[config.mk]
export PLATFORM = asap7
export DESIGN_NAME = router_output_arbiter
export DESIGN_NICKNAME = d
export VERILOG_FILES = /design/src/rtl/router_output_arbiter.sv
export SDC_FILE = /design/constraint.sdc
export NUM_CORES = 1
export LEC_CHECK = 0
export BUFFER_PORTS_ARGS = -buffer_cell BUFx2_ASAP7_75t_R
export CORE_MARGIN = 2
export CORE_UTILIZATION = 25
export CORNER = BC
export CTS_CLUSTER_DIAMETER = 30
export CTS_CLUSTER_SIZE = 8
export DETAILED_ROUTE_END_ITERATION = 8
export PLACE_DENSITY_LB_ADDON = 0.2
export RECOVER_POWER = 100
export SYNTH_ARGS = -nofsm -noshare
export SYNTH_HDL_FRONTEND = slang
export SYNTH_SLANG_ARGS = --single-unit
[constraint.sdc]
# times in ps, capacitances in fF
create_clock -name clk -period 330 [get_ports clk]
set_input_delay 49.5 -clock clk [delete_from_list [all_inputs] [get_ports clk]]
set_output_delay 49.5 -clock clk [all_outputs]
set_load 10 [all_outputs]
[src/rtl/router_output_arbiter.sv]
// Round-robin arbiter granting one router output port to one of N_PORTS inputs,
// holding the grant for a whole frame and enforcing a one-cycle inter-frame gap.
module router_output_arbiter #(
  parameter int N_PORTS  = 16,
  parameter int ID_W     = 4,
  parameter int HOLD_MAX = 1024
) (
  input  logic               clk,
  input  logic               reset,
  input  logic [N_PORTS-1:0] req,
  input  logic [N_PORTS-1:0] done,
  output logic [N_PORTS-1:0] grant,
  output logic [ID_W-1:0]    grant_id,
  output logic               busy,
  output logic               timeout_err
);

  localparam int CNT_W = (HOLD_MAX < 1) ? 1 : $clog2(HOLD_MAX + 1);
  localparam logic [CNT_W-1:0] HOLD_LIM = CNT_W'(HOLD_MAX);
  localparam logic [CNT_W-1:0] HOLD_ONE = CNT_W'(1);
  localparam logic [ID_W-1:0]  PTR_INIT = ID_W'(N_PORTS - 1);
  localparam logic [ID_W:0]    NP       = (ID_W + 1)'(N_PORTS);

  typedef enum logic [1:0] {
    IDLE,
    OWNED,
    GAP
  } state_t;

  state_t             state_q;
  state_t             state_d;
  logic [ID_W-1:0]    ptr;
  logic [CNT_W-1:0]   hold_cnt;
  logic               win_found;
  logic [ID_W-1:0]    win_id;
  logic [N_PORTS-1:0] win_onehot;
  logic [ID_W:0]      scan_sum;
  logic [ID_W-1:0]    scan_idx;
  logic               owner_fin;
  logic               owner_abort;
  logic               expire;
  logic               leave_owned;
  logic               timed_out;

  // Round-robin search: first requester strictly after ptr, wrapping back to ptr itself last.
  always_comb begin
    win_found  = 1'b0;
    win_id     = '0;
    win_onehot = '0;
    scan_sum   = '0;
    scan_idx   = '0;
    for (int k = 1; k <= N_PORTS; k++) begin
      scan_sum = {1'b0, ptr} + (ID_W + 1)'(k);
      if (scan_sum >= NP) begin
        scan_sum = scan_sum - NP;
      end
      scan_idx = scan_sum[ID_W-1:0];
      if (!win_found && req[scan_idx]) begin
        win_found = 1'b1;
        win_id    = scan_idx;
      end
    end
    win_onehot[win_id] = win_found;
  end

  always_comb begin
    state_d     = state_q;
    owner_fin   = done[grant_id];
    owner_abort = !req[grant_id];
    expire      = (HOLD_MAX != 0) && (hold_cnt == HOLD_LIM);
    leave_owned = 1'b0;
    timed_out   = 1'b0;
    case (state_q)
      IDLE: begin
        if (win_found) begin
          state_d = OWNED;
        end
      end
      OWNED: begin
        if (owner_fin || owner_abort || expire) begin
          state_d     = GAP;
          leave_owned = 1'b1;
          // Completion or abort in the expiry cycle is a normal exit, not a timeout.
          timed_out   = expire && !owner_fin && !owner_abort;
        end
      end
      GAP: begin
        state_d = IDLE;
      end
      default: begin
        state_d = IDLE;
      end
    endcase
  end

  always_ff @(posedge clk) begin
    if (reset) begin
      state_q <= IDLE;
    end else begin
      state_q <= state_d;
    end
  end

  always_ff @(posedge clk) begin
    if (reset) begin
      grant       <= '0;
      grant_id    <= '0;
      busy        <= 1'b0;
      timeout_err <= 1'b0;
      hold_cnt    <= '0;
      ptr         <= PTR_INIT;
    end else begin
      timeout_err <= timed_out;
      if (state_q == IDLE && win_found) begin
        grant    <= win_onehot;
        grant_id <= win_id;
        busy     <= 1'b1;
        hold_cnt <= HOLD_ONE;
      end else if (leave_owned) begin
        grant    <= '0;
        grant_id <= '0;
        busy     <= 1'b0;
        ptr      <= grant_id;
        hold_cnt <= '0;
      end else if (state_q == OWNED) begin
        hold_cnt <= hold_cnt + HOLD_ONE;
      end
    end
  end

endmodule
==> impl_results.md, run 1 <==
- Violated checks: negative setup slack
- Final nets: 843
- Starting Density: 25.8%
- Reg2reg start: ptr[1]
- Main synth FF type: DFFHQNx1
- Final hold vios: 0
- P_leak: 70.1 nW
- Crit path required time: 365 ps
- GRT Resource Usage Total: 6.37%
- Die X-Extent: 20.3 µm
- R2R cell count: 15
- Setup ws final: -37.7 ps
- Avg WL per Cell: 2.48 µm
- Pre-CTS WS: -38.4 ps
- Drt initial violations: 178
- Post-layout min period: 368 ps
- Critical-path maximum fanout: 15
- Die area: 413 µm²
- Final Core Density: 36.0%
- Io pins: 56
- CTS Buf Count: 5
- Final setup skew: 4.52 ps
- Crit path launch type: flip-flop
- Post-synth ARST share: 0%
- Avg Synthesized Cell Area: 0.115 µm²
- Distinct cells, synth: 43
- Synth area leader: DFFHQNx1
- Die Y: 20.3 µm
- GRT Residual Overflow: 0
- DP HPWL: 1940 µm
- Cell count after synthesis: 580
- First-pass GRT wire length: 3370 µm
- Final clock period utilization by the worst path: 111%
- Synthesis-to-finish area growth: 39.8%
- Slew HR: 84.6%
- Pwr dens: 34,100 nW/µm²
- Syn nets: 614
- Max cap viols: 0
- Vias: 7,014
- CTS tree: built
- Worst-case clock buffer depth: 2
- Max-slew violations: 0
- CP top delay family: simple AND/OR/NAND/NOR gates
- Hold buffer count at cts: 0
- Ant diodes: 0
- Crit path buf inv count: 5
- Final-report setup violation count: 31
- Ys Warns: 1
- Core footprint: 259 µm²
- Worst r2r dst: grant[13]
- Final wirelength: 2300 µm
- CTS clk-pin slew, worst paths: 21 ps
- Register area share after synthesis: 17.0%
- DRC viols: 0
- Highest clock rate: 2.72 GHz
- RSZ-0062 raised after global routing: true
- Type of the worst min-delay path: input port to flip-flop
- Vias in the first global route: 6,199
- Critical path class: flip-flop to flip-flop
- H-tree depth: 2
- Cell Count, Final, Fillers Out: 928
- Crit path arrival time: 402 ps
- Hold Crit Start: reset
- Synthesized area: 66.7 µm²
- Final Wtd Congestion: 0.619
- Worst skew pair latency: 45 ps
- Crit-path max cell delay: 48 ps
- CP dominant cell by count: BUFx3
- Hold EP: state_q[0]
- Hold path depth: 2
- Peak supply drop: 0.00886 V
- Flops & latches, synth: 39
- Layout cell share with drive strength beyond 1: 55.3%
- PortBufs: 55
- Placed cells: 902
- Drt pass-1 iters: 4
- Antenna Nets Post-Route: 0
- Total Power Consumption: 3.18 mW
- Status: complete, but fails checks
- Clock sink count: 39
- Largest net degree at the start of global routing: 31
- Top post-synthesis cells by area: DFFHQNx1 17%, OA211x2 8.7%, OR3x1 8.0%
- Worst path slowest cell: DFFHQNx2
- Via density: 7.56
- Worst Tran Pin Value: 49.4 ps
- FF-to-FF setup slack: -38 ps
- Synth top area share: 17.0%
- Clock root buffer master: BUFx4
- Crit end category: flip-flop
- Crit-path cells: BUFx6f > BUFx4 > NAND2x1 > OA211x2 > BUFx3 > OR4x1 > NAND2x1 > AO21x2 > BUFx3 > OR5x1 > OR2x2 > OA211x2 > NAND3x2 > BUFx3 > AO32x1
- Num rows: 59
-- kinds of logic after synthesis --
| family | synth area share (%) |
|---|---|
| AOI/OAI and AO/OA | 32.4 |
| and+or+nand+nor | 39.7 |
| buffers and inverters | 7.45 |
| xor gates and xnor gates | 3.39 |
| DFF | 17.0 |
-- timing repair --
action | 4_1_cts | 5_1_grt
endpoints found under the setup margin | 31 | 31
resized for setup | 5 | 34
cloned | 0 | 3
pin swaps | 0 | 22
setup buffers | 0 | 15
-- worst register-to-register path, stage delays in order, from the launching register on --
cell	delay [ps]
DFFHQNx2	48
BUFx6f	19
BUFx4	29
NAND2x1	15
OA211x2	25
BUFx3	17
OR4x1	17
NAND2x1	7
AO21x2	22
BUFx3	15
OR5x1	40
OR2x2	23
OA211x2	31
NAND3x2	13
BUFx3	19
AO32x1	19
-- registers in the layout, summed over array words and instances, names as in the netlist --
signal and flops:
state_q 2, ptr 4, busy 1, hold_cnt 11, grant_id 4, grant 16
timeout_err 1
-- worst max path at each step --
stage	from	to	cells past startpoint
final	ptr[1]	grant[13]	15
after global routing	ptr[1]	grant[7]	15
after CTS	ptr[1]	grant[7]	13
after detailed placement	ptr[1]	grant[13]	13
after global placement	ptr[1]	grant[7]	13
after floorplan	ptr[1]	grant[13]	14
-- cell usage in the layout, fill, tap and decap left out, drive strengths merged, types with 13 or more instances in the layout --
cell type	Yosys	final
OR4	20	20
AND2	40	40
NAND2	56	56
AO211	13	13
INV	48	49
AO21	26	26
OR3	62	62
BUF	32	261
DFFHQN	39	39
AO32	20	20
OR2	15	15
OA211	50	50
OA21	15	15
AND4	16	16
AND3	37	37
-- synth_stat cells (2+ instances only) --
cell type / number
OR3x1: 61
NAND2x1: 56
OA211x2: 50
INVx1: 45
AND2x2: 40
DFFHQNx1: 39
AND3x1: 36
AO21x1: 26
BUFx2: 22
AO32x1: 20
OR4x1: 19
AND4x1: 16
OA21x2: 15
OR2x2: 15
AO211x2: 13
OA33x2: 12
XNOR2x2: 11
NAND3x1: 10
OAI21x1: 10
NOR3x1: 8
NOR2x1: 7
BUFx3: 6
AO22x1: 4
AOI22x1: 4
OA22x2: 4
OR5x1: 4
AOI21x1: 3
BUFx6f: 3
INVx2: 3
OA31x2: 3
OAI22x1: 2
XOR2x2: 2
-- power by group --
part / switching, mW / leakage (nW) / total (mW) / internal, mW
clock: 0.0644 / 0.745 / 0.130 / 0.0656
sequential: 0.0205 / 6.28 / 0.265 / 0.244
combinational: 1.35 / 63.0 / 2.78 / 1.44
-- through the flow --
stage / hold slack, ps / cell area (µm²) / setup TNS (ps)
6_report: 23.8 / 93.3 / -894
5_1_grt: 22.6 / 93.3 / -1078
4_1_cts: 22.2 / 89.6 / -882
3_5_place_dp: 43.1 / 88.4 / -974
3_3_place_gp: 42.5 / 88.4 / -917
2_1_floorplan: 41.0 / 66.8 / -670
-- metal layers --
layer	vias to the layer above	global-route usage (%)	wire length [µm]
M2	3855	14.6	906
M5	0	1.31	55
M4	54	1.92	213
M1	2653	-	-
M3	452	13.0	1130
M7	-	0	0
M6	0	0	0
-- area by class of cell --
class	instances	area (µm²)
Clock buffer	7	0.860
Clock inverter	1	0.0729
Fill cell	1321	166
Inverter	48	2.17
Multi-Input combinational cell	461	51.6
Sequential cell	39	11.4
Tap cell	118	3.44
Timing Repair Buffer	254	23.8
(Power assumes the default switching activity.)
==> run 2: changes to the inputs <==
HOLD_SLACK_MARGIN = 6.0   (was unset)
RECOVER_POWER = 25   (was 100)
==> impl_results.md, run 2 (same netlist as run 1, synthesis figures left out) <==
- Status: complete, but fails checks
- Violated checks: negative setup slack
- Largest net degree at the start of global routing: 31
- Placed cells: 902
- Post-route setup TNS: -895 ps
- Via density: 7.56
- M4 WL: 213 µm
- Fin Hold WS: 23.7 ps
- Crit path required time: 365 ps
- Total Power Consumption: 3.18 mW
- Final clock period utilization by the worst path: 111%
- CTS tree: built
- Worst-case clock buffer depth: 2
- Final wirelength: 2300 µm
- CTS clk-pin slew, worst paths: 21 ps
- Highest clock rate: 2.72 GHz
- Antenna Nets Post-Route: 0
- Worst Tran Pin Value: 49.4 ps
- Final hold vios: 0
- M2 wire length: 906 µm
- Largest register FFs: 16
- Crit path arrival time: 402 ps
- Worst setup path endpoint: grant[13]
- Setup ws final: -37.7 ps
- PortBufs: 55
- Worst r2r dst: grant[13]
- Post-layout min period: 368 ps
- Ant diodes: 0
- Largest Register: grant
- Pwr dens: 34,100 nW/µm²
- Worst skew pair latency: 45 ps
- Final Core Density: 36.0%
- DP HPWL: 1940 µm
- Critical path launch point: ptr[1]
- Crit path launch type: flip-flop
- Peak supply drop: 0.00886 V
- Placed Instance Area: 88.4 µm²
- Combinational share of power: 87.6%
- Crit end category: flip-flop
- Largest regs: grant (16), hold_cnt (11)
- Vias in the first global route: 6,199
- Clock sink count: 39
- Critical-path maximum fanout: 15
- WL M3: 1130 µm
- First-pass GRT wire length: 3370 µm
- Internal power: 1.75 mW
- Starting Density: 25.8%
- Layout cell share with drive strength beyond 1: 55.3%
- Slew HR: 84.6%
- Synthesis-to-finish area growth: 39.9%
- Pre-CTS WS: -38.4 ps
- Fill cell count: 1,321
- Final nets: 843
- Type of the worst min-delay path: input port to flip-flop
- FF-to-FF setup slack: -38 ps
- Max cap viols: 0
- Net Sw Power: 1.43 mW
- Switching Fraction: 45.0%
- Drt initial violations: 178
- Final Wtd Congestion: 0.619
- Critical path class: flip-flop to flip-flop
- CTS Buf Count: 5
- DRC viols: 0
- Final setup skew: 4.52 ps
- Reg2reg start: ptr[1]
- RSZ-0062 raised after global routing: true
- Clock share of power: 4.1%
- Die area: 413 µm²
- Core footprint: 259 µm²
- Max-slew violations: 0
- H-tree depth: 2
- GRT Resource Usage Total: 6.37%
- Die X-Extent: 20.3 µm
- GRT Residual Overflow: 0
- Vias: 7,013
- Io pins: 56
- Most frequent cells in the layout: 166 x BUFx3, 61 x OR3x1, 55 x BUFx2
- Sequential Power Share: 8.3%
- Num rows: 59
- Clock root buffer master: BUFx4
- R2R cell count: 15
- Die Y: 20.3 µm
- Cell Count, Final, Fillers Out: 928
- Drt pass-1 iters: 4
- Design area: 93.3 µm²
- Final-report setup violation count: 31
- Commonest non-fill, non-tap cell in the layout: BUFx3
- Avg WL per Cell: 2.48 µm
- P_leak: 70.1 nW
[run 2: cell count changes in the layout (fill, tap and decap cells not counted)]
cell and delta:
BUFx3 +1, BUFx2 -1
[run 2: cell type report]
type	count	area [µm²]	share of cell area, %
Multi-Input combinational cell	461	51.6	55.3
Sequential cell	39	11.4	12.2
Tap cell	118	3.44	3.69
Clock inverter	1	0.0729	0.0781
Inverter	48	2.17	2.33
Timing Repair Buffer	254	23.8	25.5
Clock buffer	7	0.860	0.922
[run 2: power by group through the flow]
stage	Clock, mW	Combinational, mW	Sequential, mW
6_report	0.130	2.79	0.265
3_3_place_gp	0	2.62	0.274
5_1_grt	0.138	2.87	0.267
3_5_place_dp	0	2.63	0.273
2_1_floorplan	0	1.76	0.264
4_1_cts	0.132	2.66	0.266
[run 2: worst min path at each step]
stage / start / depth (start not counted) / endpoint
floorplan: busy / 2 / busy
global placement: busy / 2 / busy
detailed placement: busy / 2 / busy
CTS: reset / 2 / state_q[0]
global route: reset / 2 / state_q[0]
finish: reset / 2 / state_q[0]
[run 2: routing by layer]
| layer | vias to the layer above | global-route usage (%) | part of all wire, % |
|---|---|---|---|
| M4 | 54 | 1.92 | 9.2 |
| M2 | 3854 | 14.6 | 39 |
| M3 | 452 | 13.0 | 49 |
| M7 | - | 0 | 0 |
| M5 | 0 | 1.31 | 2.4 |
| M1 | 2653 | - | - |
| M6 | 0 | 0 | 0 |
[run 2: critical path, stage by stage, from the launching register on]
cell and delay (ps):
DFFHQNx2 48, BUFx6f 19, BUFx4 27, NAND2x1 14, OA211x2 25, BUFx3 16, OR4x1 16, NAND2x1 7
AO21x2 22, BUFx3 15, OR5x1 40, OR2x2 22, OA211x2 31, NAND3x2 13, BUFx3 19, AO32x1 18
[run 2: what timing repair did]
item | in CTS | in global routing
endpoints found under the setup margin | 31 | 31
hold buffers | 0 | 0
pin swaps | 0 | 22
cloned | 0 | 3
resized for setup | 5 | 34
setup buffers | 0 | 15
==> run 3: changes to the inputs <==
CORE_UTILIZATION = 50   (was 25)
==> impl_results.md, run 3 (same netlist as run 1, synthesis figures left out) <==
- Status: complete, but fails checks
- Violated checks: negative setup slack
- Crit path launch type: flip-flop
- Final clock period utilization by the worst path: 112%
- H-tree depth: 2
- Clock sink count: 39
- Drt pass-1 iters: 4
- Crit-path max cell delay: 55 ps
- Worst-case clock buffer depth: 2
- Synthesis-to-finish area growth: 35.5%
- GRT Resource Usage Total: 10.0%
- Final-report setup violation count: 31
- Io pins: 56
- Final Core Density: 69.6%
- Die Y: 15.6 µm
- Final nets: 830
- Core footprint: 130 µm²
- Final setup skew: 3.22 ps
- Area of the multi-input gates: 51.4 µm²
- Max cap viols: 0
- Largest register FFs: 16
- Worst skew pair latency: 44 ps
- Critical Path Stages: 14
- PortBufs: 55
- Slew HR: 84.4%
- Clock root buffer master: BUFx4
- Internal power: 1.76 mW
- M2 wire length: 660 µm
- Crit path arrival time: 404 ps
- Hold Crit Start: reset
- Reg area: 11.4 µm²
- Sequential Power Share: 8.6%
- Die X-Extent: 15.6 µm
- CTS clk-pin slew, worst paths: 19 ps
- Final hold vios: 0
- Net Sw Power: 1.42 mW
- Combinational share of power: 86.3%
- CP dominant cell by count: OA211x2
- RSZ-0062 raised after global routing: true
- Num rows: 42
- DP HPWL: 1700 µm
- Reg2reg start: ptr[1]
- Layout cell share with drive strength beyond 1: 55.0%
- Vias: 6,924
- P_leak: 67.4 nW
- Post-layout min period: 369 ps
- R2R cell count: 14
- Fill cell count: 704
- Final wirelength: 2100 µm
- WL M3: 1080 µm
- FF-to-FF setup slack: -39 ps
- Vias in the first global route: 6,303
- Antenna Nets Post-Route: 0
- Crit-path cells: BUFx6f > BUFx4f > BUFx12f > OA211x2 > OA33x2 > NAND2x1 > OR4x2 > OR4x1 > BUFx3 > OA22x2 > OA211x2 > NAND3x1 > AND2x2 > AO32x1
- Setup ws final: -39.3 ps
- GRT Residual Overflow: 0
- DR top layer: M5
- DRC viols: 0
- Max-slew violations: 0
- Most frequent cells in the layout: 163 x BUFx3, 58 x OR3x1, 55 x BUFx2
- Critical path class: flip-flop to flip-flop
- Total Power Consumption: 3.18 mW
- Highest clock rate: 2.71 GHz
- Avg WL per Cell: 2.38 µm
- Switching Fraction: 44.6%
- M4 WL: 292 µm
- Via density: 7.86
- Drt initial violations: 188
- Pwr dens: 35,200 nW/µm²
- Ant diodes: 0
- Largest net degree at the start of global routing: 21
- Fin Hold WS: 23.1 ps
- Largest regs: grant (16), hold_cnt (11)
- Worst r2r dst: grant[7]
- Starting Density: 51.4%
- CTS Buf Count: 5
- Crit path required time: 365 ps
- Clock share of power: 5.1%
- Crit path buf inv count: 4
- Worst path slowest cell: DFFHQNx2
- Type of the worst min-delay path: input port to flip-flop
- Critical-path maximum fanout: 8
- First-pass GRT wire length: 3170 µm
- CTS tree: built
- Peak supply drop: 0.00834 V
- Crit end category: flip-flop
- Die area: 242 µm²
- CP top delay family: compound AO/OA/AOI/OAI gates
- Largest Register: grant
- Critical path launch point: ptr[1]
- Worst setup path endpoint: grant[7]
- Final Wtd Congestion: 0.667
- Pre-CTS WS: -39.1 ps
- Worst Tran Pin Value: 50.0 ps
- Commonest non-fill, non-tap cell in the layout: BUFx3
-- run 3: changes by cell type in the layout (fill, tap and decap cells not counted), sizes merged --
cell	delta
BUF	-12
INV	-1
-- run 3: how the worst min path moves through the flow --
| stage | endpoint | slack, ps | cells after the start |
|---|---|---|---|
| floorplan | busy | 41 | 2 |
| global placement | busy | 42 | 2 |
| detailed placement | busy | 43 | 2 |
| CTS | state_q[0] | 22 | 2 |
| global route | state_q[0] | 23 | 2 |
| finish | state_q[0] | 23 | 2 |
-- run 3: worst register-to-register path: stages, from the launching register on --
cell and delay, ps:
DFFHQNx2 55, BUFx6f 22, BUFx4f 20, BUFx12f 15, OA211x2 23, OA33x2 25, NAND2x1 9, OR4x2 38
OR4x1 29, BUFx3 20, OA22x2 20, OA211x2 28, NAND3x1 14, AND2x2 21, AO32x1 19
-- run 3: cell type report --
class | count | share of cell area [%]
inverters | 48 | 2.37
clock buffers | 8 | 1.34
repair buffers | 241 | 24.1
flip-flops and latches | 39 | 12.6
multi-input cells | 461 | 56.8
well taps | 84 | 2.71
-- run 3: through the flow --
| stage | instances | setup TNS (ps) | instance area [µm²] |
|---|---|---|---|
| after floorplan | 580 | -670 | 66.8 |
| after global placement | 850 | -904 | 85.3 |
| after detailed placement | 850 | -1000 | 85.3 |
| after CTS | 871 | -839 | 88.9 |
| after global routing | 881 | -1147 | 90.4 |
| final | 881 | -945 | 90.4 |
-- run 3: power by group through the flow --
stage               Clock, mW  Combinational (mW)  Sequential [mW]
CTS                     0.162                2.63            0.272
detailed placement          0                2.53            0.278
finish                  0.162                2.75            0.273
floorplan                   0                1.76            0.264
global placement            0                2.51            0.277
global route            0.168                2.81            0.275
-- run 3: metal layers --
layer  global-route usage (%)  up-vias
M7                          0        -
M6                          0        0
M5                       2.03        0
M4                       3.27       70
M3                       22.3      588
M2                       20.5     3642
M1                          -     2624
-- run 3: what timing repair did --
action / 4_1_cts / 5_1_grt
setup buffers: 10 / 6
pin swaps: 13 / 10
hold buffers: 0 / 0
gates cloned: 4 / 4
gates resized for setup: 23 / 13
endpoints found under the setup margin: 31 / 31
